The PDK used here is ASAP7 with modified .lib files: the timing, capacitance and power values were changed, while the .lef, .gds and wire RC files are unchanged. All results below are for the modified .lib, and differ from what the original PDK gives.

==> config.mk <==
export PLATFORM = asap7
export DESIGN_NAME = pipe_stage_reg
export DESIGN_NICKNAME = d
export VERILOG_FILES = /design/src/rtl/pipe_stage_reg.sv
export SDC_FILE = /design/constraint.sdc
export NUM_CORES = 1
export LEC_CHECK = 0
export ABC_AREA = 1
export BUFFER_PORTS_ARGS = -buffer_cell BUFx2_ASAP7_75t_R
export CAP_MARGIN = 10
export CORE_ASPECT_RATIO = 1.4
export CORE_MARGIN = 1
export CORE_UTILIZATION = 53
export CORNER = TC
export DETAILED_ROUTE_END_ITERATION = 6
export PLACE_DENSITY = 0.87
export RECOVER_POWER = 25
export REMOVE_ABC_BUFFERS = 1
export SLEW_MARGIN = 20
export SYNTH_ARGS = -nofsm -noshare
export SYNTH_HDL_FRONTEND = slang
export SYNTH_SLANG_ARGS = --single-unit
export TC_NLDM_LIB_FILES = /design/modified/asap7sc7p5t_AO_RVT_TT_nldm_211120.lib /design/modified/asap7sc7p5t_INVBUF_RVT_TT_nldm_220122.lib /design/modified/asap7sc7p5t_OA_RVT_TT_nldm_211120.lib /design/modified/asap7sc7p5t_SIMPLE_RVT_TT_nldm_211120.lib /design/modified/asap7sc7p5t_SEQ_RVT_TT_nldm_220123.lib
export TNS_END_PERCENT = 100
==> constraint.sdc <==
# times in ps, capacitances in fF
create_clock -name CLK -period 160 [get_ports CLK]
set_clock_uncertainty 20 [all_clocks]
set_input_delay 24 -clock CLK [delete_from_list [all_inputs] [get_ports CLK]]
set_output_delay 24 -clock CLK [all_outputs]
set_load 5 [all_outputs]
==> src/rtl/pipe_stage_reg.sv <==
// pipe_stage_reg: generic valid/ready pipeline stage register.
//
// Carries a WIDTH-bit opaque payload plus a halt tag from one pipeline stage
// to the next. With SKID=1 a second (skid) entry is built so in_ready depends
// only on flops; with SKID=0 a single entry is kept and in_ready is
// combinational from out_ready. flush squashes all held entries on the next
// edge, and halt is a sticky flag raised once a halt-tagged entry is consumed.
//
// Optional build macro: PIPE_STATS_EN adds the stall_cnt / drop_cnt
// statistics outputs. Without it the port list carries no extra ports.

module pipe_stage_reg #(
    parameter int unsigned      WIDTH      = 32,
    parameter int unsigned      SKID       = 1,
    parameter logic [WIDTH-1:0] RESET_DATA = {WIDTH{1'b0}}
) (
    input  logic             CLK,
    input  logic             nRST,
    input  logic             in_valid,
    output logic             in_ready,
    input  logic [WIDTH-1:0] in_data,
    input  logic             in_halt,
    input  logic             flush,
    output logic             out_valid,
    input  logic             out_ready,
    output logic [WIDTH-1:0] out_data,
    output logic             out_halt,
    output logic             halt,
    output logic [1:0]       occupancy
`ifdef PIPE_STATS_EN
    ,
    output logic [31:0]      stall_cnt,
    output logic [15:0]      drop_cnt
`endif
);

    // Head (main) entry state.
    logic             main_v_r;
    logic [WIDTH-1:0] main_data_r;
    logic             main_halt_r;
    logic             halt_r;

    // Next-state values for the head entry.
    logic             main_v_nxt_s;
    logic [WIDTH-1:0] main_data_nxt_s;
    logic             main_halt_nxt_s;

    // View of the skid entry (constant empty when it is not built).
    logic             skid_v_s;
    logic [WIDTH-1:0] skid_data_s;
    logic             skid_halt_s;

    logic             in_ready_s;
    logic             accept_s;
    logic             pop_s;
    logic [1:0]       occupancy_s;

    assign accept_s    = in_valid && in_ready_s;
    assign pop_s       = main_v_r && out_ready;
    assign occupancy_s = {1'b0, main_v_r} + {1'b0, skid_v_s};

    generate
        if (SKID != 0) begin : g_skid
            logic             skid_v_r;
            logic [WIDTH-1:0] skid_data_r;
            logic             skid_halt_r;
            logic             skid_load_s;
            logic             skid_v_nxt_s;

            // An offer arriving while the head is held and not leaving parks in the skid slot.
            assign skid_load_s  = accept_s && main_v_r && !pop_s && !flush;
            assign skid_v_nxt_s = flush    ? 1'b0 :
                                  skid_v_r ? !pop_s :
                                             skid_load_s;

            // Skid entry register: valid cleared by flush, payload only by reset.
            always_ff @(posedge CLK or negedge nRST) begin
                if (!nRST) begin
                    skid_v_r    <= 1'b0;
                    skid_data_r <= RESET_DATA;
                    skid_halt_r <= 1'b0;
                end else begin
                    skid_v_r <= skid_v_nxt_s;
                    if (skid_load_s) begin
                        skid_data_r <= in_data;
                        skid_halt_r <= in_halt;
                    end else begin
                        skid_data_r <= skid_data_r;
                        skid_halt_r <= skid_halt_r;
                    end
                end
            end

            assign skid_v_s    = skid_v_r;
            assign skid_data_s = skid_data_r;
            assign skid_halt_s = skid_halt_r;
            // Registered backpressure: only the skid flop decides.
            assign in_ready_s  = !skid_v_r;
        end else begin : g_no_skid
            assign skid_v_s    = 1'b0;
            assign skid_data_s = RESET_DATA;
            assign skid_halt_s = 1'b0;
            // Single entry: room exists if empty or the head leaves this cycle.
            assign in_ready_s  = !main_v_r || out_ready;
        end
    endgenerate

    // Head-entry next state, keyed on the {skid_v, main_v} occupancy state.
    always_comb begin
        main_v_nxt_s    = main_v_r;
        main_data_nxt_s = main_data_r;
        main_halt_nxt_s = main_halt_r;
        if (flush) begin
            // Squash wins over any same-cycle accept; payload is left in place.
            main_v_nxt_s = 1'b0;
        end else begin
            case ({skid_v_s, main_v_r})
                2'b00: begin
                    if (accept_s) begin
                        main_v_nxt_s    = 1'b1;
                        main_data_nxt_s = in_data;
                        main_halt_nxt_s = in_halt;
                    end else begin
                        main_v_nxt_s = 1'b0;
                    end
                end
                2'b01: begin
                    if (accept_s && pop_s) begin
                        main_data_nxt_s = in_data;
                        main_halt_nxt_s = in_halt;
                    end else if (pop_s) begin
                        main_v_nxt_s = 1'b0;
                    end else begin
                        // Hold, or the new entry goes to the skid slot.
                        main_v_nxt_s = 1'b1;
                    end
                end
                2'b11: begin
                    if (pop_s) begin
                        main_data_nxt_s = skid_data_s;
                        main_halt_nxt_s = skid_halt_s;
                    end else begin
                        main_v_nxt_s = 1'b1;
                    end
                end
                default: begin
                    // Skid-only is unreachable; recover to empty.
                    main_v_nxt_s = 1'b0;
                end
            endcase
        end
    end

    // Head entry and sticky halt registers.
    always_ff @(posedge CLK or negedge nRST) begin
        if (!nRST) begin
            main_v_r    <= 1'b0;
            main_data_r <= RESET_DATA;
            main_halt_r <= 1'b0;
            halt_r      <= 1'b0;
        end else begin
            main_v_r    <= main_v_nxt_s;
            main_data_r <= main_data_nxt_s;
            main_halt_r <= main_halt_nxt_s;
            // A pop still consumes the head even when flush squashes the stage.
            halt_r      <= halt_r || (pop_s && main_halt_r);
        end
    end

    assign in_ready  = in_ready_s;
    assign out_valid = main_v_r;
    assign out_data  = main_data_r;
    assign out_halt  = main_halt_r;
    assign halt      = halt_r;
    assign occupancy = occupancy_s;

`ifdef PIPE_STATS_EN
    logic [31:0] stall_cnt_r;
    logic [15:0] drop_cnt_r;
    logic [16:0] drop_sum_s;

    assign drop_sum_s = {1'b0, drop_cnt_r} + {15'd0, occupancy_s};

    // Saturating stall and flush-drop statistics; only reset clears them.
    always_ff @(posedge CLK or negedge nRST) begin
        if (!nRST) begin
            stall_cnt_r <= 32'd0;
            drop_cnt_r  <= 16'd0;
        end else begin
            if (main_v_r && !out_ready && (stall_cnt_r != 32'hFFFF_FFFF)) begin
                stall_cnt_r <= stall_cnt_r + 32'd1;
            end else begin
                stall_cnt_r <= stall_cnt_r;
            end
            if (flush) begin
                drop_cnt_r <= drop_sum_s[16] ? 16'hFFFF : drop_sum_s[15:0];
            end else begin
                drop_cnt_r <= drop_cnt_r;
            end
        end
    end

    assign stall_cnt = stall_cnt_r;
    assign drop_cnt  = drop_cnt_r;
`else
    // Statistics build disabled: no counters exist.
`endif

endmodule

==> asap7_excerpts/config.mk <==
# Excerpt of asap7/config.mk
# The design's config.mk overrides what is set with ?=.
export DONT_USE_CELLS          = *x1p*_ASAP7* *xp*_ASAP7*
export DONT_USE_CELLS          += SDF* ICG*
export IO_PLACER_H             ?= M4
export IO_PLACER_V             ?= M5
export MIN_ROUTING_LAYER       ?= M2
export MIN_CLK_ROUTING_LAYER   ?= M4
export MAX_ROUTING_LAYER       ?= M7
==> asap7_excerpts/tech.lef <==
# Excerpt of asap7/lef/asap7_tech_1x_201209.lef
LAYER M2
  TYPE ROUTING ;
  DIRECTION HORIZONTAL ;
  WIDTH 0.018 ;
  PITCH 0.045 0.036 ;
END M2
LAYER M3
  TYPE ROUTING ;
  DIRECTION VERTICAL ;
  PITCH 0.036 ;
  WIDTH 0.018 ;
END M3
LAYER M4
  TYPE ROUTING ;
  DIRECTION HORIZONTAL ;
  PITCH 0.048 ;
  WIDTH 0.024 ;
END M4
LAYER M5
  TYPE ROUTING ;
  DIRECTION VERTICAL ;
  PITCH 0.048 ;
  WIDTH 0.024 ;
END M5
LAYER M6
  TYPE ROUTING ;
  DIRECTION HORIZONTAL ;
  PITCH 0.064 ;
  WIDTH 0.032 ;
END M6
LAYER M7
  TYPE ROUTING ;
  DIRECTION VERTICAL ;
  PITCH 0.064 ;
  WIDTH 0.032 ;
  TYPE ROUTING ;
  DIRECTION VERTICAL ;
END M7
# Excerpt of asap7/lef/asap7sc7p5t_28_R_1x_220121a.lef
SITE asap7sc7p5t
  CLASS CORE ;
  SIZE 0.054 BY 0.270 ;
END asap7sc7p5t
==> asap7_excerpts/setRC.tcl <==
# Excerpt of asap7/setRC.tcl
# kohm/um and fF/um, for estimates until the routed wires are extracted.
set_layer_rc -layer M2 -resistance 4.62311E-02 -capacitance 1.84542E-01
set_layer_rc -layer M3 -resistance 3.63251E-02 -capacitance 1.53955E-01
set_layer_rc -layer M4 -resistance 2.03083E-02 -capacitance 1.89434E-01
set_layer_rc -layer M5 -resistance 1.93005E-02 -capacitance 1.71593E-01
set_layer_rc -layer M6 -resistance 1.18619E-02 -capacitance 1.76146E-01
set_layer_rc -layer M7 -resistance 1.25311E-02 -capacitance 1.47030E-01
set_wire_rc -signal -resistance 3.23151E-02 -capacitance 1.73323E-01
set_wire_rc -clock -resistance 5.13971E-02 -capacitance 1.44549E-01
==> asap7_excerpts/modified/cells.lib <==
/* modified .lib (not the original values) */
/* Excerpt of the modified library that the flow read. Cells: for some kinds of gate, the type with
   the most total area after synthesis (run 1). It also covers part of the worst setup path after
   synthesis (run 1). Some of that path's arcs have their delay table, with only the index points
   near the path's slews and loads. Further tables are examples, with their first few index points
   only. Units and nominal conditions, the same in each file, are given once. Other cells,
   attributes and tables are omitted. */
/* /design/modified/asap7sc7p5t_AO_RVT_TT_nldm_211120.lib (modified) */
library (asap7sc7p5t_AO_RVT_TT_nldm_211120) {
  delay_model : table_lookup;
  capacitive_load_unit (1,ff);
  leakage_power_unit : "1pW";
  time_unit : "1ps";
  voltage_unit : "1V";
  nom_voltage : 0.7;
  lu_table_template (delay_template_7x7_x1) {
    variable_1 : input_net_transition;
    variable_2 : total_output_net_capacitance;
  }
  power_lut_template (power_template_7x7_x1) {
    variable_1 : input_transition_time;
    variable_2 : total_output_net_capacitance;
  }
  cell (AOI21x1_ASAP7_75t_R) {
    area : 0.11664;
    leakage_power () {
      value : 91.4105;
    }
    pin (Y) {
      direction : output;
      function : "(!A1 * !B) + (!A2 * !B)";
      max_capacitance : 23.04;
      timing () {
        related_pin : "A1";
        timing_sense : negative_unate;
        timing_type : combinational;
        cell_rise (delay_template_7x7_x1) {
          index_1 ("5, 10");
          index_2 ("0.36, 0.72");
          values ( \
            "7.15487, 8.49292", \
            "8.24699, 9.57235" \
          );
        }
      }
      internal_power () {
        related_pin : "B";
        when : "(!A1 * !A2)";
        rise_power (power_template_7x7_x1) {
          index_1 ("5, 10, 20");
          index_2 ("0.36, 0.72, 1.44");
          values ( \
            "0.365266, 0.37095, 0.377885", \
            "0.356993, 0.364062, 0.370457", \
            "0.356616, 0.356528, 0.358747" \
          );
        }
      }
    }
    pin (A1) {
      direction : input;
      capacitance : 1.10139;
      rise_capacitance : 1.08784;
      fall_capacitance : 1.10139;
    }
    pin (A2) {
      direction : input;
      capacitance : 0.953656;
      rise_capacitance : 0.953656;
      fall_capacitance : 0.95284;
    }
    pin (B) {
      direction : input;
      capacitance : 1.12303;
      rise_capacitance : 1.12303;
      fall_capacitance : 1.12108;
    }
  }
}
/* /design/modified/asap7sc7p5t_INVBUF_RVT_TT_nldm_220122.lib (modified) */
library (asap7sc7p5t_INVBUF_RVT_TT_nldm_211120) {
  lu_table_template (delay_template_7x7_x1) {
    variable_1 : input_net_transition;
    variable_2 : total_output_net_capacitance;
  }
  cell (BUFx12f_ASAP7_75t_R) {
    area : 0.26244;
    leakage_power () {
      value : 703.949;
    }
    pin (Y) {
      direction : output;
      function : "A";
      max_capacitance : 368.64;
      timing () {
        related_pin : "A";
        timing_sense : positive_unate;
        timing_type : combinational;
        cell_rise (delay_template_7x7_x1) {
          index_1 ("5, 10");
          index_2 ("11.52, 23.04, 46.08");
          values ( \
            "10.6651, 13.3631, 18.3646", \
            "11.7282, 14.4291, 19.4469" \
          );
        }
      }
    }
    pin (A) {
      direction : input;
      capacitance : 1.75716;
      rise_capacitance : 1.75716;
      fall_capacitance : 1.75606;
    }
  }
  cell (INVx1_ASAP7_75t_R) {
    area : 0.04374;
    leakage_power () {
      value : 43.9966;
    }
    pin (Y) {
      direction : output;
      function : "!A";
      max_capacitance : 46.08;
    }
    pin (A) {
      direction : input;
      capacitance : 0.458747;
      rise_capacitance : 0.458747;
      fall_capacitance : 0.458539;
    }
  }
  cell (INVx4_ASAP7_75t_R) {
    area : 0.08748;
    pin (Y) {
      direction : output;
      function : "!A";
      max_capacitance : 184.32;
      timing () {
        related_pin : "A";
        timing_sense : negative_unate;
        timing_type : combinational;
        cell_fall (delay_template_7x7_x1) {
          index_1 ("80, 160");
          index_2 ("2.88, 5.76, 11.52");
          values ( \
            "9.41452, 13.1363, 18.6644", \
            "12.1529, 17.2464, 24.8556" \
          );
        }
      }
    }
    pin (A) {
      direction : input;
      capacitance : 1.72897;
      rise_capacitance : 1.72871;
      fall_capacitance : 1.72897;
    }
  }
}
/* /design/modified/asap7sc7p5t_OA_RVT_TT_nldm_211120.lib (modified) */
library (asap7sc7p5t_OA_RVT_TT_nldm_211120) {
  lu_table_template (delay_template_7x7_x1) {
    variable_1 : input_net_transition;
    variable_2 : total_output_net_capacitance;
  }
  cell (OAI21x1_ASAP7_75t_R) {
    area : 0.11664;
    leakage_power () {
      value : 128.878;
    }
    pin (Y) {
      direction : output;
      function : "(!A1 * !A2) + (!B)";
      max_capacitance : 46.08;
      timing () {
        related_pin : "A2";
        timing_sense : negative_unate;
        timing_type : combinational;
        cell_rise (delay_template_7x7_x1) {
          index_1 ("10, 20");
          index_2 ("2.88, 5.76");
          values ( \
            "14.9356, 23.2119", \
            "16.9135, 25.1971" \
          );
        }
      }
    }
    pin (A1) {
      direction : input;
      capacitance : 0.901044;
      rise_capacitance : 0.901044;
      fall_capacitance : 0.888611;
    }
    pin (A2) {
      direction : input;
      capacitance : 0.771523;
      rise_capacitance : 0.771523;
      fall_capacitance : 0.771462;
    }
    pin (B) {
      direction : input;
      capacitance : 1.01306;
      rise_capacitance : 1.01133;
      fall_capacitance : 1.01306;
    }
  }
}
/* /design/modified/asap7sc7p5t_SIMPLE_RVT_TT_nldm_211120.lib (modified) */
library (asap7sc7p5t_SIMPLE_RVT_TT_nldm_211120) {
  lu_table_template (delay_template_7x7_x1) {
    variable_1 : input_net_transition;
    variable_2 : total_output_net_capacitance;
  }
  power_lut_template (power_template_7x7_x1) {
    variable_1 : input_transition_time;
    variable_2 : total_output_net_capacitance;
  }
  cell (NOR2x1_ASAP7_75t_R) {
    area : 0.08748;
    leakage_power () {
      value : 75.4978;
    }
    pin (Y) {
      direction : output;
      function : "(!A * !B)";
      max_capacitance : 46.08;
      internal_power () {
        related_pin : "B";
        rise_power (power_template_7x7_x1) {
          index_1 ("5, 10, 20");
          index_2 ("0.72, 1.44, 2.88");
          values ( \
            "0.266855, 0.272085, 0.275843", \
            "0.258394, 0.266442, 0.268674", \
            "0.252585, 0.256873, 0.261638" \
          );
        }
      }
    }
    pin (A) {
      direction : input;
      capacitance : 0.89121;
      rise_capacitance : 0.857731;
      fall_capacitance : 0.89121;
    }
    pin (B) {
      direction : input;
      capacitance : 0.90529;
      rise_capacitance : 0.90529;
      fall_capacitance : 0.903092;
    }
  }
  cell (NOR2x2_ASAP7_75t_R) {
    area : 0.1458;
    pin (Y) {
      direction : output;
      function : "(!A * !B)";
      max_capacitance : 92.16;
      timing () {
        related_pin : "A";
        timing_sense : negative_unate;
        timing_type : combinational;
        cell_fall (delay_template_7x7_x1) {
          index_1 ("20, 40, 80");
          index_2 ("2.88, 5.76, 11.52");
          values ( \
            "9.69134, 12.5466, 18.1227", \
            "12.9271, 16.5163, 22.297", \
            "17.2652, 22.2641, 29.9715" \
          );
        }
      }
      timing () {
        related_pin : "B";
        timing_sense : negative_unate;
        timing_type : combinational;
        cell_rise (delay_template_7x7_x1) {
          index_1 ("5, 10");
          index_2 ("1.44, 2.88");
          values ( \
            "4.92408, 6.63791", \
            "5.83567, 7.59531" \
          );
        }
        cell_fall (delay_template_7x7_x1) {
          index_1 ("10, 20");
          index_2 ("1.44, 2.88, 5.76");
          values ( \
            "5.4127, 6.86146, 9.73524", \
            "6.96424, 8.81755, 11.8098" \
          );
        }
      }
    }
    pin (A) {
      direction : input;
      capacitance : 1.7184;
      rise_capacitance : 1.65775;
      fall_capacitance : 1.7184;
    }
    pin (B) {
      direction : input;
      capacitance : 1.82524;
      rise_capacitance : 1.82524;
      fall_capacitance : 1.81873;
    }
  }
  cell (TIEHIx1_ASAP7_75t_R) {
    area : 0.04374;
    leakage_power () {
      value : 0.47349;
    }
    pin (H) {
      direction : output;
      function : "1";
    }
  }
}
/* /design/modified/asap7sc7p5t_SEQ_RVT_TT_nldm_220123.lib (modified) */
library (asap7sc7p5t_SEQ_RVT_TT_nldm_220123) {
  lu_table_template (delay_template_7x7) {
    variable_1 : input_net_transition;
    variable_2 : total_output_net_capacitance;
  }
  power_lut_template (passive_power_template_7x1) {
    variable_1 : input_transition_time;
  }
  cell (DFFASRHQNx1_ASAP7_75t_R) {
    area : 0.37908;
    leakage_power () {
      value : 262.585;
    }
    pin (QN) {
      direction : output;
      function : "IQN";
      max_capacitance : 46.08;
      timing () {
        related_pin : "CLK";
        timing_sense : non_unate;
        timing_type : rising_edge;
        cell_rise (delay_template_7x7) {
          index_1 ("5, 10, 20");
          index_2 ("5.76, 11.52");
          values ( \
            "77.5265, 101.319", \
            "79.2216, 103.015", \
            "82.5131, 106.326" \
          );
        }
      }
    }
    pin (CLK) {
      direction : input;
      capacitance : 0.481415;
      rise_capacitance : 0.481415;
      fall_capacitance : 0.47954;
      internal_power () {
        when : "(!D * !RESETN * !SETN * !QN)";
        rise_power (passive_power_template_7x1) {
          index_1 ("5, 10, 20");
          values ( \
            "0.323087, 0.319571, 0.313666" \
          );
        }
      }
    }
    pin (D) {
      direction : input;
      capacitance : 0.584146;
      rise_capacitance : 0.584146;
      fall_capacitance : 0.581105;
    }
    pin (RESETN) {
      direction : input;
      capacitance : 0.769382;
      rise_capacitance : 0.769382;
      fall_capacitance : 0.766817;
    }
    pin (SETN) {
      direction : input;
      capacitance : 1.12263;
      rise_capacitance : 1.12033;
      fall_capacitance : 1.12263;
    }
    ff (IQN,IQNN) {
      clear : "!SETN";
      clocked_on : "CLK";
      next_state : "!D";
      preset : "!RESETN";
    }
  }
}
(results with the modified .lib)
# Word-level counts from Yosys, hierarchy flattened
# Index checks and enable logic that the tools add are counted.
[classes] magnitude_cmp=0 multipliers=0 mux=16 n_bitwise=1 n_shift=0 n_div=0 n_addsub=1 eq_ne=7 reduce_logical=15
[ops] op="2-to-1 mux 32 bit" n=3
[ops] op="one-hot mux 32 bit (3 select lines)" n=1
[ops] op="2-to-1 mux 1 bit" n=10
[ops] op="logical AND 1 bit" n=7
[ops] op="inequality test 2 bit (second input constant)" n=3
[ops] op="inequality test 3 bit (second input constant)" n=2
[ops] op="one-hot mux 1 bit (3 select lines)" n=2
[ops] op="AND reduction 5 bit" n=1
[ops] op="logical NOT 1 bit" n=3
[ops] op="nonzero test 3 bit" n=1
[ops] op="adder 1 x 1 -> 2 bit" n=1
[ops] op="equality test 2 x 1 -> 1 bit (second input constant)" n=1
[ops] op="equality test 2 bit (second input constant)" n=1
[ops] op="logical NOT 2 bit" n=1
[ops] op="AND reduction 2 bit" n=1
[ops] op="logical OR 1 bit" n=1
[ops] op="inverter 1 bit" n=1
[totals] elab_cells=47 n_memories=0 mem_bits_rw=0 output_inout_bits=38 input_bits=38 ff_bits=69 latchBits=0 rom_bits=0

# Logic depth before layout (Yosys ltp)
# Gate-level depths: netlist (run 1).
[depth] word_depth=7 mapped_depth=9

# Worst setup path after synthesis (run 1)
# No wires, ideal clock.
[synth_path] path_type="flip-flop to flip-flop" startpoint="register g_skid.skid_v_r" endpoint="register main_data_r[18] (netlist: out_data[18])" setup_time_ps=17.8 setup_slack_ps=-45.9 required_time_ps=122.2 stages_incl_launch_ff=8 t_arrival_ps=168.1 period_less_slack_ps=205.9 path_buffers=1 cell_sequence="DFFASRHQNx1 -> INVx4 -> OAI21x1 -> NOR2x2 -> INVx8 -> BUFx12f -> NOR2x2 -> NOR2x2"
[synth_between] elab_chain_cells=5 word_cells_on_any_way=12 cone_classes="eq/ne (5); mux (1); reduce/logical (6)"
[synth_rtl] item="start, declared" line_no="64" rtl="logic skid_v_r;"
[synth_rtl] item="start signal, assigned" line_no="83" rtl="skid_v_r <= skid_v_nxt_s;"
[synth_rtl] item="logical NOT 1 bit" line_no="98" rtl="assign in_ready_s = !skid_v_r;"
[synth_rtl] item="logical AND 1 bit" line_no="58" rtl="assign accept_s = in_valid && in_ready_s;"
[synth_rtl] item="logical AND 1 bit" line_no="128" rtl="if (accept_s && pop_s) begin"
[synth_rtl] item="inequality test 2 bit (no source line)"
[synth_rtl] item="AND reduction 5 bit (no source line)"
[synth_rtl] item="end signal, assigned" line_no="163" rtl="main_data_r <= main_data_nxt_s;"
[synth_rtl] item="end, declared" line_no="39" rtl="logic [WIDTH-1:0] main_data_r;"
# Parallel ways exist; a longest one is shown, timed or not.
# A chain may end at the register's enable or synchronous reset.

# Worst setup path in the final report (run 1)
[layout_path] startpoint="register main_v_r (netlist: out_valid)" endpoint="output occupancy[0]"
[layout_between] elab_chain_cells=1
[layout_rtl] item="start, declared" line_no="38" rtl="logic main_v_r;"
[layout_rtl] item="start signal, assigned" line_no="162" rtl="main_v_r <= main_v_nxt_s;"
[layout_rtl] item="adder 1 x 1 -> 2 bit" line_no="60" rtl="assign occupancy_s = {1'b0, main_v_r} + {1'b0, skid_v_s};"
[layout_rtl] item="end, declared" line_no="29" rtl="output logic [1:0] occupancy"
# Every way passes these cells.

# Cells and area after synthesis (run 1), for the excerpt's cell types
[synth_cell_usage] cell="DFFASRHQNx1" n=69 total_area_um2=26.157
[synth_cell_usage] cell="NOR2x1" n=155 total_area_um2=13.559
[synth_cell_usage] cell="NOR2x2" n=86 total_area_um2=12.539
[synth_cell_usage] cell="AOI21x1" n=33 total_area_um2=3.849
[synth_cell_usage] cell="INVx1" n=75 total_area_um2=3.280
[synth_cell_usage] cell="BUFx12f" n=3 total_area_um2=0.787
[synth_cell_usage] cell="OAI21x1" n=3 total_area_um2=0.350
[synth_cell_usage] cell="INVx4" n=1 total_area_um2=0.087
[synth_cell_usage] cell="TIEHIx1" n=1 total_area_um2=0.044
[synth_cell_usage] cell="other types (10)" n=63 total_area_um2=8.311
[synth_cell_usage] cell="total" n=489 total_area_um2=68.963

# Cell delays on the worst setup path before layout (run 1)
# No wires, ideal clock.
[synth_launch] path_type="flip-flop to flip-flop" launch_clk_at_ps=0.0
[synth_arcs] cell="DFFASRHQNx1" arc="CLK to QN" edge_in_out="rise to rise" input_slew_ps=0.0 fanout=4 output_load_fF=9.41 arc_delay_ps=90.9 t_out_ps=90.9
[synth_arcs] cell="INVx4" arc="A to Y" edge_in_out="rise to fall" input_slew_ps=91.4 fanout=3 output_load_fF=4.41 arc_delay_ps=11.9 t_out_ps=102.8
[synth_arcs] cell="OAI21x1" arc="A2 to Y" edge_in_out="fall to rise" input_slew_ps=14.2 fanout=3 output_load_fF=3.42 arc_delay_ps=17.3 t_out_ps=120.1
[synth_arcs] cell="NOR2x2" arc="A to Y" edge_in_out="rise to fall" input_slew_ps=27.5 fanout=7 output_load_fF=8.83 arc_delay_ps=17.0 t_out_ps=137.1
[synth_arcs] cell="INVx8" arc="A to Y" edge_in_out="fall to rise" input_slew_ps=22.2 fanout=6 output_load_fF=7.99 arc_delay_ps=7.6 t_out_ps=144.8
[synth_arcs] cell="BUFx12f" arc="A to Y" edge_in_out="rise to rise" input_slew_ps=8.7 fanout=10 output_load_fF=18.25 arc_delay_ps=13.0 t_out_ps=157.8
[synth_arcs] cell="NOR2x2" arc="B to Y" edge_in_out="rise to fall" input_slew_ps=11.6 fanout=1 output_load_fF=1.82 arc_delay_ps=6.1 t_out_ps=163.8
[synth_arcs] cell="NOR2x2" arc="B to Y" edge_in_out="fall to rise" input_slew_ps=7.2 fanout=1 output_load_fF=0.58 arc_delay_ps=4.3 t_out_ps=168.1
[synth_capture] t_arrival_ps=168.1 required_time_ps=122.2 setup_slack_ps=-45.9

(results with the modified .lib)
==> results of run 1 <==
==> power groups by stage <==
stage               clock [uW]  sequential [uW]  combinational [uW]
floorplan                    0              900                 709
detailed placement           0              902                 975
global route               526              906                1410
finish                     516              900                1380
CTS                        509              891                1180
global placement             0              899                 960
==> worst max-delay path by stage <==
| stage | to | cells after the start | from | slack [ps] |
|---|---|---|---|---|
| 6_report | occupancy[0] | 7 | out_valid | -34 |
| 4_1_cts | occupancy[0] | 7 | out_valid | -30 |
| 3_3_place_gp | out_data[7] | 9 | out_valid | -4 |
| 3_5_place_dp | out_data[9] | 7 | out_valid | -8 |
| 2_1_floorplan | g_skid.skid_data_r[0] | 5 | g_skid.skid_v_r | -111 |
| 5_1_grt | occupancy[0] | 7 | out_valid | -40 |
==> critical path, stage by stage (launching register included) <==
cell and delay [ps]:
DFFASRHQNx1_ASAP7_75t_R 60, BUFx3_ASAP7_75t_R 16, INVx5_ASAP7_75t_R 4, BUFx6f_ASAP7_75t_R 8
NOR2x2_ASAP7_75t_R 5, NOR2x1_ASAP7_75t_R 5, INVx1_ASAP7_75t_R 4, BUFx6f_ASAP7_75t_R 10
==> layout by cell type, fill, tap and decap left out <==
cell and instances:
BUFx2_ASAP7_75t_R 150, NOR2x1_ASAP7_75t_R 136, NOR2x2_ASAP7_75t_R 105, INVx1_ASAP7_75t_R 73
DFFASRHQNx1_ASAP7_75t_R 69, TIEHIx1_ASAP7_75t_R 69, BUFx3_ASAP7_75t_R 62, BUFx6f_ASAP7_75t_R 35
NOR3x1_ASAP7_75t_R 33, AOI21x1_ASAP7_75t_R 33, BUFx12f_ASAP7_75t_R 25, BUFx4_ASAP7_75t_R 9
BUFx10_ASAP7_75t_R 4, INVx2_ASAP7_75t_R 3, OAI21x1_ASAP7_75t_R 3, INVx8_ASAP7_75t_R 3
BUFx5_ASAP7_75t_R 3, AO21x1_ASAP7_75t_R 2, INVx4_ASAP7_75t_R 2, BUFx4f_ASAP7_75t_R 2
INVx5_ASAP7_75t_R 1, NOR3x2_ASAP7_75t_R 1
==> registers in the layout, indices dropped and copies added (netlist names) <==
signal              cells
g_skid.skid_v_r         1
g_skid.skid_halt_r      1
out_valid               1
out_halt                1
g_skid.skid_data_r     32
out_data               32
halt                    1
==> final cells by class <==
| class | instances | area [um2] | share of cell area [%] |
|---|---|---|---|
| Multi-Input combinational cell | 313 | 37.2 | 35.9 |
| Timing Repair Buffer | 274 | 28.3 | 27.3 |
| Sequential cell | 69 | 26.2 | 25.2 |
| Inverter | 81 | 3.94 | 3.80 |
| Tie cell | 69 | 3.02 | 2.91 |
| Tap cell | 98 | 2.86 | 2.76 |
| Clock buffer | 16 | 2.08 | 2.01 |
| Timing Repair inverter | 1 | 0.146 | 0.141 |
==> through the flow <==
stage / std cells / total power (uW)
after floorplan: 532 / 1610
after global placement: 747 / 1860
after detailed placement: 747 / 1880
after CTS: 897 / 2580
after global routing: 921 / 2840
final: 921 / 2790
==> routing by layer <==
metal / vias to the layer above / wire length, um
M4: 74 / 214
M2: 3135 / 583
M3: 520 / 1100
M7: - / 0
M6: 0 / 0
M5: 2 / 74
M1: 2023 / -
==> cells by family after synthesis <==
family,synth area share (%)
AND/OR/NAND/NOR,45.8
flip-flops,37.9
other,0.0634
buffers and inverters,9.92
AO/OA/AOI/OAI,6.34
==> what timing repair did <==
item / CTS / global route
gates resized for setup: 91 / 51
setup endpoints to repair: 74 / 106
setup buffers: 17 / 25
endpoints found under the hold margin: 137 / 0
pin swaps: 9 / 10
gates cloned: 6 / 0
hold buffers: 111 / 0
==> flow_results.org, run 1 <==
** Power and ir drop
- P per Cell Area :: 27,000 nW/um2
- Switching power share of the total :: 32.1%
- Reported net switching power :: approximately 900 uW
- The internal power of the cells totals 1900 uW.
- Combinational logic is responsible for 49.3% of the overall power.
- Registers are responsible for ~32% of the overall power.
- For this design the static power due to leakage is 0.0741 uW.
- IR analysis of the VDD net gives a maximum drop of 0.00875 V.
- The clock network is responsible for 18.5% of the overall power.

** STA
- After layout, the worst path uses 121% of the clock period.
- For the pin with the worst max-slew slack, the measured transition is approximately 110 ps.
- Final setup fails :: 74
- The max-slew violation total from the final report is 0.
- Minimum setup slack in the final design :: -34.1 ps
- Setup repair after global routing could not meet its margin everywhere.
- The routed design could run at a clock period as short as 194 ps.
- Fmax :: 5.15 GHz
- In the final timing run, aggregate negative setup slack is -1730 ps.
- The number of failing hold endpoints at the final stage came to 0.
- Worst slew margin relative to its limit :: 66.3%
- Worst hold margin :: about 1.2 ps

** Clocking
- The clock passes through at most 2 buffers.
- CTS clk-pin slew, worst paths :: about 15 ps
- Buffer cell driving the clock tree root :: BUFx4_ASAP7_75t_R
- Clock sink count :: 69
- Cts bufs inserted :: 9
- The clock tree synthesis step divided the H-tree into 3 levels.
- At the later pin of the worst-skew pair, clock insertion delay measures 37 ps.
- Clock tree from TritonCTS :: done

** Setup path
- Critical Path Start Type :: flop
- Register-to-register setup slack :: -33 ps
- Worst r2r path cells :: 11
- Critical path peak fanout :: 2
- In this run the critical register-to-register path is captured at out_data[16].
- Beginning of the worst register-to-register path :: out_valid
- At the worst endpoint, the arrival time is ~150 ps.
- The critical path is of the reg -> out type.
- The worst setup path is captured at an output port.
- For the worst setup path, the data required time is 116 ps.

** Worst hold path
- The worst hold path passes through 5 cells.
- The startpoint identified for the worst hold timing path is in_valid.
- The path class of the tightest hold or removal check is in -> reg.
- The path with the worst hold slack has its endpoint at g_skid.skid_v_r.

** Detailed routing
- For this block, the initial DRC count from the detailed router was 73.
- For this run, the detailed router's first-pass iteration total came to 3.
- Using the TritonRoute via totals, the vias-per-cell ratio works out to between 6 and 7.
- Final wirelength :: 1.98 mm
- DRC viols :: 0
- Antenna Nets Post-Route :: 0
- Dividing the detail-routed wire length by the instance count gives ~2.1 um.
- Count of vias placed by the detailed router :: 5,754

** Placed design
- Timing analysis after detailed placement gives a worst setup slack of -7.58 ps.
- Weighted congestion reported at the end of routability-driven placement :: 0.546
- Summing all placed instances gives a cell area of slightly above 80 um2.
- The HPWL after detailed placement is 992 um.
- The count of buffers added on input and output ports is 75.

** Cells and area
- In the final layout, the share of cells above drive strength 1 is ~49%.
- Final #Nets :: 856
- The layout has roughly 400 filler cells.
- With fillers left out, the area of the finished cells amounts to 104 um2.
- Compared with the post-synthesis result, the final layout area differs by 50.3%.
- Cells fill 81.5% of the core in the end.
- Number of diodes :: 0

** Outcome
- The final reports fail on negative setup slack.
- Status :: finished, violations left

** Global route
- Wire length of the first global-routing pass :: 2.79 mm
- The layer flagged by global routing as most heavily used is M3.
- The number of global-route vias before repair came to 5,508.
- Summed over all layers, the global routing overflow is 0.
- Global Route M4 Usage :: 2.42%
- In the global route stage, M2 resource usage came out at about 24%.
- Maximum number of pins on one net before global-route repair :: 36
- M3 Track Usage GR :: 28.2%
- For this run, the total global-route usage over all layers was measured as between 10% and 20%.

** Floorplanning
- Initial core utilization :: 54.2%
- After floorplanning, the core was divided into 49 placement rows.
- Vertical die dimension :: 15.5 um
- Number of top-level pins :: 76
- Die Outline Area :: 180 um2
- The die is 11.6 um wide.
- The floorplan step defined a core boundary enclosing around 130 um2.

** Yosys
- The average instance in the mapped netlist occupies ~0.14 um2.
- The most common cell in the synthesized netlist is NOR2x1_ASAP7_75t_R.
- Most used DFF post-synth :: DFFASRHQNx1_ASAP7_75t_R
- Synthesis produced a netlist whose cell count is 489.
- By area the synthesized netlist is led by DFFASRHQNx1_ASAP7_75t_R, NOR2x1_ASAP7_75t_R, NOR2x2_ASAP7_75t_R.
- For this run, the number of Yosys warnings is 1.
- Yosys reg bits :: 69
- In the synthesized netlist, the cells that appear most often are NOR2x1_ASAP7_75t_R, NOR2x2_ASAP7_75t_R, INVx1_ASAP7_75t_R.
- Post-synth top area share :: 37.9%
- FFs w/ async S/R, synth :: 100%
- Total standard cell area after synthesis :: 69.0 um2
- For this run, the register share of the synthesized area comes to about 38%.
- Top cell type by total area after synthesis :: DFFASRHQNx1_ASAP7_75t_R
- Synthesis instantiated 19 different standard cells from the library.

** Job
- Max_cap viols :: 0
No activity file was read; power rests on OpenSTA's default activity.
==> run 2: changes to the inputs <==
CORE_UTILIZATION = 45   (was 53)
PLACE_DENSITY = 0.77   (was 0.87)
(results with the modified .lib)
==> run 2 against run 1 <==
  * The flow still finishes with violations (negative setup slack)
  * Utilization shrank 8.8 points
  * Clock-buffer cell count decreased by 2
  * Fmax grew 0.76%
  * Via count shrank 5.3%
  * Critical path depth stayed put
  * Largest cell class unchanged
  * Sequential share of layout area is 1.1 points lower
  * Non-clock buffer count is 4 higher
  * First-iteration DRC count rose by 14%
  * Critical endpoint unchanged
  * Routed wire length down 6.5%
  * Cell area increased by 4.6%
  * Die area rose by 15%
==> flow_results.org, run 2 (same netlist as run 1, synthesis figures left out) <==
** STA
- Unrepaired setup endpoints after global routing: yes (unchanged).
- The part of the cycle the worst path needs came to 120% (was 121%).
- Final setup fails :: 72 (was 74)
- Final Critical Period :: 193 ps (was 194 ps)
- The max-slew violation total from the final report is 0 (unchanged).
- The number of failing hold endpoints at the final stage is 0 (unchanged).
- The remaining max-slew budget at the tightest pin came to 54.8% (was 66.3%).
- The transition time at the pin with the least slew margin is 145 ps (was 108 ps).
- The final hold slack came to 2.01 ps (was 1.24 ps).
- Fmax :: 5.19 GHz (was 5.15 GHz)
- The final worst-path setup slack came to -32.7 ps (was -34.1 ps).

** Worst hold path
- The type of the worst min-delay path was in -> reg (unchanged).
- The startpoint of the tightest hold check path is out_ready (was in_valid).
- Hold-critical path endpoint :: out_valid (was g_skid.skid_v_r)
- The hold-critical path depth came to 6 (was 5).

** Setup path
- Delay of the slowest cell on the worst path :: 58 ps (was 60 ps)
- The reg-to-reg critical path startpoint is out_valid (unchanged).
- The highest-delay cell along the critical path was DFFASRHQNx1_ASAP7_75t_R (unchanged).
- The cell type with the highest occurrence count on the critical path was BUFx6f_ASAP7_75t_R (unchanged).
- Data required time of the critical path :: 116 ps (about the same)
- The start-to-end type of the worst setup path is reg -> out (unchanged).
- The depth of the worst register-to-register path was 10 (was 11).
- The register-to-register setup slack came to -29 ps (was -33 ps).
- The kind of capture point of the worst setup path is an output port (unchanged).
- The critical path arrival was 149 ps (was 150 ps).
- The capture point of the worst reg-to-reg path is out_data[7] (was out_data[16]).
- Critical path, cell by cell: BUFx3, INVx5, BUFx6f, NOR2x2, NOR2x1, INVx1, BUFx6f (unchanged).
- The kind of launch point of the worst setup path is a flop (unchanged).
- Critical path peak fanout :: 2 (unchanged)

** Cells and area
- The most common cell after layout, fill and taps aside was BUFx2_ASAP7_75t_R (unchanged).
- Area overhead of the layout relative to synthesis :: 57.2% (was 50.3%)
- Ratio of cells with drive above 1 in the final layout :: 53.4% (was 49.2%)
- Final #Nets :: 860 (was 856)
- The number of cells in the finished layout apart from fillers came to 932 (was 921).
- Post-layout utilization of the core :: 72.7% (was 81.5%)
- The number of inserted diodes came to 0 (unchanged).
- Most frequent cells in the layout :: BUFx2_ASAP7_75t_R, NOR2x1_ASAP7_75t_R, NOR2x2_ASAP7_75t_R, INVx1_ASAP7_75t_R (unchanged)

** Placed design
- PortBufs :: 75 (unchanged)
- The final HPWL from detailed placement was 968 um (was 992 um).
- The post-placement cell count is 755 (was 747).
- Weighted congestion reported at the end of routability-driven placement :: 0.545 (was 0.546)

** Detailed routing
- DRC viols :: 0 (unchanged)
- The number of routed nets with antenna violations was 0 (unchanged).
- The via count normalized by instance count came to 5.85 (was 6.25).
- First-pass detailed-route iteration total :: 4 (was 3)
- Routed wire per std cell :: 1.98 um (was 2.14 um)
- The post-detailed-routing wire length is 1.85 mm (was 1.98 mm).
- The initial detailed-routing violation count is 83 (was 73).
- The number of vias after detailed routing came to 5,451 (was 5,754).

** Clocking
- Maximum buffer depth of the clock tree :: 2 (unchanged)
- CTS clk-pin slew, worst paths :: 15 ps (about the same)
- The clock sink total was 69 (unchanged).
- Worst skew pair latency :: 36 ps (was 37 ps)
- Buffer cell driving the clock tree root :: BUFx4_ASAP7_75t_R (unchanged)
- Maximum level of the CTS H-tree :: 3 (unchanged)
- The TritonCTS clock tree was done (unchanged).
- The total CTS buffers was 9 (unchanged).

** Floorplanning
- Vertical die dimension :: 16.6 um (was 15.5 um)
- Die Outline Area :: 207 um2 (was 180 um2)
- Cell row count :: 53 (was 49)
- The initial core utilization was 46.2% (was 54.2%).
- The core region area is 149 um2 (was 127 um2).
- Die width :: 12.5 um (was 11.6 um)
- The number of top-level pins is 76 (unchanged).

** Power and ir drop
- Reported net switching power :: 906 uW (was 898 uW)
- The reported leakage power came to 0.0766 uW (was 0.0741 uW).
- Relative contribution of sequential cells to total power :: 32.6% (was 32.2%)
- The peak supply drop was 0.0107 V (was 0.00875 V).
- The fraction of power spent switching nets was 32.9% (was 32.1%).
- The internal portion of total power was 1850 uW (was 1900 uW).
- The total design power is 2750 uW (was 2790 uW).
- The ratio of total power to cell area came to 25,400 nW/um2 (was 27,000 nW/um2).
- Combinational group share of total power :: 50.4% (was 49.3%)
- Clock network power share :: 17.0% (was 18.5%)

** Global route
- Global route total overflow :: 0 (unchanged)
- The number of global-route vias before repair was 5,300 (was 5,508).
- The overall global routing resource usage came to 9.95% (was 12.2%).
- The first-pass GRT wire length was 2.62 mm (was 2.79 mm).
- The maximum number of pins on one net before global-route repair was 40 (was 36).

** Outcome
- Violations in the final reports: negative setup slack (unchanged).
- Status: finished, violations left (unchanged).

** Job
- The max-capacitance violation count was 0 (unchanged).
## run 2: cell types whose count changed in the layout (fill, tap and decap cells not counted), sizes merged
cell	before	now
INV	82	83
BUF	290	292
## run 2: repair_timing
action	4_1_cts	5_1_grt
gates cloned	5	2
setup endpoints to repair	75	101
hold endpoints to repair	137	0
pin swaps	15	22
hold buffers	110	0
setup buffers	16	32
gates resized for setup	110	81
## run 2: area by class of cell
class	count	area, um2
clock buffers	14	1.76
clock inverters	1	0.0729
fillers	538	40.7
inverters	81	3.97
multi-input cells	313	41.5
flip-flops and latches	69	26.2
well taps	106	3.09
tie cells	69	3.02
repair buffers	278	28.7
repair inverters	1	0.146
## run 2: worst max-delay path: cells and delay by family (launching register included)
family,cells,cell delay [ps]
buffers and inverters,5,42
DFF,1,58
and+or+nand+nor,2,10
## run 2: worst max-delay path by stage
stage / start / to / slack [ps]
global route: out_valid / occupancy[0] / -40
global placement: g_skid.skid_v_r / g_skid.skid_data_r[28] / -8
detailed placement: out_valid / out_data[24] / -12
CTS: out_valid / occupancy[0] / -30
finish: out_valid / occupancy[0] / -33
floorplan: g_skid.skid_v_r / g_skid.skid_data_r[0] / -111
## run 2: metal layers
| layer | GRT usage [%] | wire, um | part of all wire [%] |
|---|---|---|---|
| M2 | 20.2 | 574 | 31 |
| M3 | 22.0 | 1040 | 56 |
| M4 | 2.02 | 159 | 8.6 |
| M5 | 4.08 | 76 | 4.1 |
| M6 | 0 | 0 | 0 |
| M7 | 0 | 0 | 0 |
## run 2: metrics by stage
| step | area (um2) | worst slack (ps) | TNS, ps |
|---|---|---|---|
| 6_report | 108 | -32.7 | -1624 |
| 5_1_grt | 108 | -39.9 | -2035 |
| 4_1_cts | 101 | -30.0 | -1356 |
| 2_1_floorplan | 68.9 | -111 | -7067 |
| 3_5_place_dp | 82.5 | -11.9 | -561 |
| 3_3_place_gp | 82.5 | -8.27 | -406 |
## run 2: power groups by stage
stage	combinational (uW)	sequential [uW]	clock [uW]
2_1_floorplan	709	900	0
3_3_place_gp	951	899	0
3_5_place_dp	966	902	0
4_1_cts	1180	891	460
5_1_grt	1430	902	484
6_report	1390	896	469
==> run 3: changes to the inputs <==
PLACE_DENSITY = 0.75   (was 0.77)
clock period = 180 ps   (was 160 ps; I/O delays follow)
(results with the modified .lib)
==> run 3 against run 2 <==
  * The run still ends with negative setup slack unresolved
  * First-iteration DRC count up 8.4%
  * Cell count decreased by 4.1%
  * Combinational power down 28%
  * Critical path depth increased by 4
  * Sequential cell count stayed put
  * Clock-buffer cell count stayed put
  * Routed wire length fell by 20%
  * Clock power is 12% lower
  * Die area did not move
  * Utilization decreased by 6.8 points
  * Worst hold slack lost 0.51 ps
  * Largest cell class unchanged
==> flow_results.org, run 3 (same netlist as run 1, synthesis figures left out) <==
** Power and ir drop
- P per Cell Area :: 22,400 nW/um2 (was 25,400 nW/um2)
- The peak supply drop came to 0.00840 V (was 0.0107 V).
- Relative contribution of sequential cells to total power :: 36.0% (was 32.6%)
- Combinational group share of total power :: 45.2% (was 50.4%)
- The fraction of power consumed by the clock network was 18.8% (was 17.0%).
- The reported leakage power is 0.0666 uW (was 0.0766 uW).
- The internal portion of total power was 1480 uW (was 1850 uW).
- The fraction of power spent switching nets came to 32.9% (about the same).
- The switching component of the power is 723 uW (was 906 uW).

** Setup path
- Worst r2r path cells :: 11 (was 10)
- Critical path capture point type :: flop (was output port)
- Data arrival time of the critical path :: 187 ps (was 149 ps)
- Register-to-register setup slack :: -8 ps (was -29 ps)
- Crit path kind :: reg -> reg (was reg -> out)
- Data required time of the critical path :: 179 ps (was 116 ps)
- Critical path peak fanout :: 7 (was 2)
- FF-to-FF End :: out_data[24] (was out_data[7])
- The critical path startpoint was out_valid (unchanged).
- Critical Path Start Type :: flop (unchanged)
- The reg-to-reg critical path startpoint is out_valid (unchanged).
- The critical path's largest stage delay came to 57 ps (was 58 ps).
- Critical path, cell by cell :: BUFx6f, INVx5, BUFx6f, NOR2x2, NOR2x2, NOR2x2, BUFx6f, INVx8, BUFx12f, NOR2x2, NOR2x2 (was BUFx3, INVx5, BUFx6f, NOR2x2, NOR2x1, INVx1, BUFx6f)
- Master of the slowest instance on the critical path :: DFFASRHQNx1_ASAP7_75t_R (unchanged)
- The cell type with the highest occurrence count on the critical path is NOR2x2_ASAP7_75t_R (was BUFx6f_ASAP7_75t_R).

** Floorplanning
- Core box area :: 149 um2 (unchanged)
- The height of the die was 16.6 um (unchanged).
- The area of the die is 207 um2 (unchanged).
- The number of top-level pins came to 76 (unchanged).
- The number of core rows was 53 (unchanged).
- Die width :: 12.5 um (unchanged)
- Initial core utilization :: 46.2% (unchanged)

** Cells and area
- The proportion of layout cells with a drive suffix above 1 is 46.4% (was 53.4%).
- Most frequent cells in the layout: BUFx2_ASAP7_75t_R, NOR2x1_ASAP7_75t_R, NOR2x2_ASAP7_75t_R, INVx1_ASAP7_75t_R (unchanged).
- Non-filler cells, final :: 894 (was 932)
- The multi-input logic area is 37.2 um2 (was 41.5 um2).
- Number of diodes :: 0 (unchanged)
- The most common cell after layout, fill and taps aside is BUFx2_ASAP7_75t_R (unchanged).
- The summed area of non-filler cells in the final layout was 98.2 um2 (was 108 um2).
- Sequential cell area in the final layout :: 26.2 um2 (unchanged)
- The area growth from synthesis to final layout is 42.4% (was 57.2%).
- Final #Nets :: 822 (was 860)
- The total of fill cells in the finished design came to 678 (was 538).
- The final design utilization came to 65.9% (was 72.7%).

** STA
- Fmax :: 5.31 GHz
- The transition time at the pin with the least slew margin was 95.6 ps (was 145 ps).
- The max-slew violation total from the final report came to 0 (unchanged).
- The worst path uses 105% of the clock period.
- Unrepaired setup endpoints after global routing: yes (unchanged).
- The setup-violating endpoint count in the final report came to 34 (was 72).
- Fin Setup TNS :: -199 ps (was -1624 ps)
- The number of failing hold endpoints at the final stage came to 0 (unchanged).
- Final Critical Period :: 188 ps
- The final worst-path setup slack was -8.44 ps (was -32.7 ps).
- Worst slew margin relative to its limit :: 70.1% (was 54.8%)

** Clocking
- The TritonCTS clock tree was done (unchanged).
- Maximum buffer depth of the clock tree :: 2 (unchanged)
- The clock sink total came to 69 (unchanged).
- The clock latency on the worst-skew pair is 36 ps (about the same).
- Maximum level of the CTS H-tree :: 3 (unchanged)
- The clock slew seen by the registers of the worst setup and hold paths is 15 ps (about the same).
- Buffer cell driving the clock tree root :: BUFx4_ASAP7_75t_R (unchanged)
- The total CTS buffers is 9 (unchanged).

** Detailed routing
- The initial detailed-routing violation count was 90 (was 83).
- The post-detailed-routing wire length is 1.49 mm (was 1.85 mm).
- The number of routed nets with antenna violations came to 0 (unchanged).
- Routed wire per std cell :: 1.66 um (was 1.98 um)
- The via count normalized by instance count was 5.67 (was 5.85).
- Count of vias placed by the detailed router :: 5,071 (was 5,451)
- DRC viols :: 0 (unchanged)
- First-pass detailed-route iteration total :: 3 (was 4)

** Worst hold path
- The type of the worst min-delay path was in -> reg (unchanged).
- Cell count of the worst hold path :: 5 (was 6)
- Source of the worst hold timing path :: in_data[27] (was out_ready)
- The end point of the worst hold path is g_skid.skid_data_r[27] (was out_valid).

** Outcome
- Status: finished, violations left (unchanged).
- Violations in the final reports :: negative setup slack (unchanged)

** Global route
- The first-pass GRT wire length was 2.31 mm (was 2.62 mm).
- Maximum number of pins on one net before global-route repair :: 34 (was 40)
- The overall global routing resource usage was 8.69% (was 9.95%).
- Global route total overflow :: 0 (unchanged)
- The number of global-route vias before repair is 4,999 (was 5,300).

** Placed design
- The post-placement cell count came to 744 (was 755).
- Weighted congestion reported at the end of routability-driven placement :: 0.536 (was 0.545)
- Detailed Place HPWL :: 924 um (was 968 um)
- Standard cell area after detailed placement :: 81.3 um2 (was 82.5 um2)
- The quantity of I/O buffers inserted on ports is 75 (unchanged).

** Job
- The max-capacitance violation count was 0 (unchanged).
-- run 3: critical path: cells and delay by family (launching register included) --
kind	cells	cell delay [ps]
AND/OR/NAND/NOR	5	30
buffers and inverters	6	58
flip-flops	1	57
-- run 3: through the flow --
| stage | hold WS (ps) | worst slack (ps) | power, uW |
|---|---|---|---|
| 6_report | 1.50 | -8.44 | 2200 |
| 5_1_grt | 0.506 | -13.4 | 2260 |
| 4_1_cts | 0.0602 | -4.65 | 2120 |
| 3_5_place_dp | 9.16 | 2.75 | 1640 |
| 3_3_place_gp | 9.14 | 5.98 | 1630 |
| 2_1_floorplan | -13.7 | -90.9 | 1430 |
-- run 3: worst max-delay path by stage --
stage	end	slack [ps]	cells after the start
finish	out_data[24]	-8	11
global route	out_data[24]	-13	10
CTS	occupancy[0]	-5	6
detailed placement	out_data[21]	3	7
global placement	out_data[26]	6	7
floorplan	g_skid.skid_data_r[0]	-91	5
-- run 3: cell type report --
| class | count | share of cell area, % |
|---|---|---|
| Inverter | 81 | 3.93 |
| Timing Repair inverter | 1 | 0.148 |
| Sequential cell | 69 | 26.6 |
| Clock inverter | 1 | 0.0742 |
| Clock buffer | 14 | 1.80 |
| Multi-Input combinational cell | 313 | 37.9 |
| Tap cell | 106 | 3.15 |
| Tie cell | 69 | 3.07 |
| Timing Repair Buffer | 240 | 23.3 |
-- run 3: what timing repair did --
item	in CTS	in global routing
setup endpoints to repair	4	47
gates resized for setup	18	61
endpoints found under the hold margin	120	2
setup buffers	13	14
pin swaps	2	6
cloned	0	2
hold buffers	105	2
-- run 3: metal layers --
layer | vias up | wire length, um | global-route usage (%)
M5 | 0 | 56 | 3.36
M3 | 245 | 819 | 18.9
M7 | - | 0 | 0
M1 | 1952 | - | -
M4 | 58 | 106 | 1.55
M6 | 0 | 0 | 0
M2 | 2816 | 503 | 18.4
-- run 3: power groups by stage --
stage / clock network [uW] / logic [uW] / registers (uW)
detailed placement: 0 / 840 / 801
CTS: 414 / 916 / 791
floorplan: 0 / 630 / 800
global placement: 0 / 830 / 800
finish: 413 / 994 / 791
global route: 429 / 1030 / 797
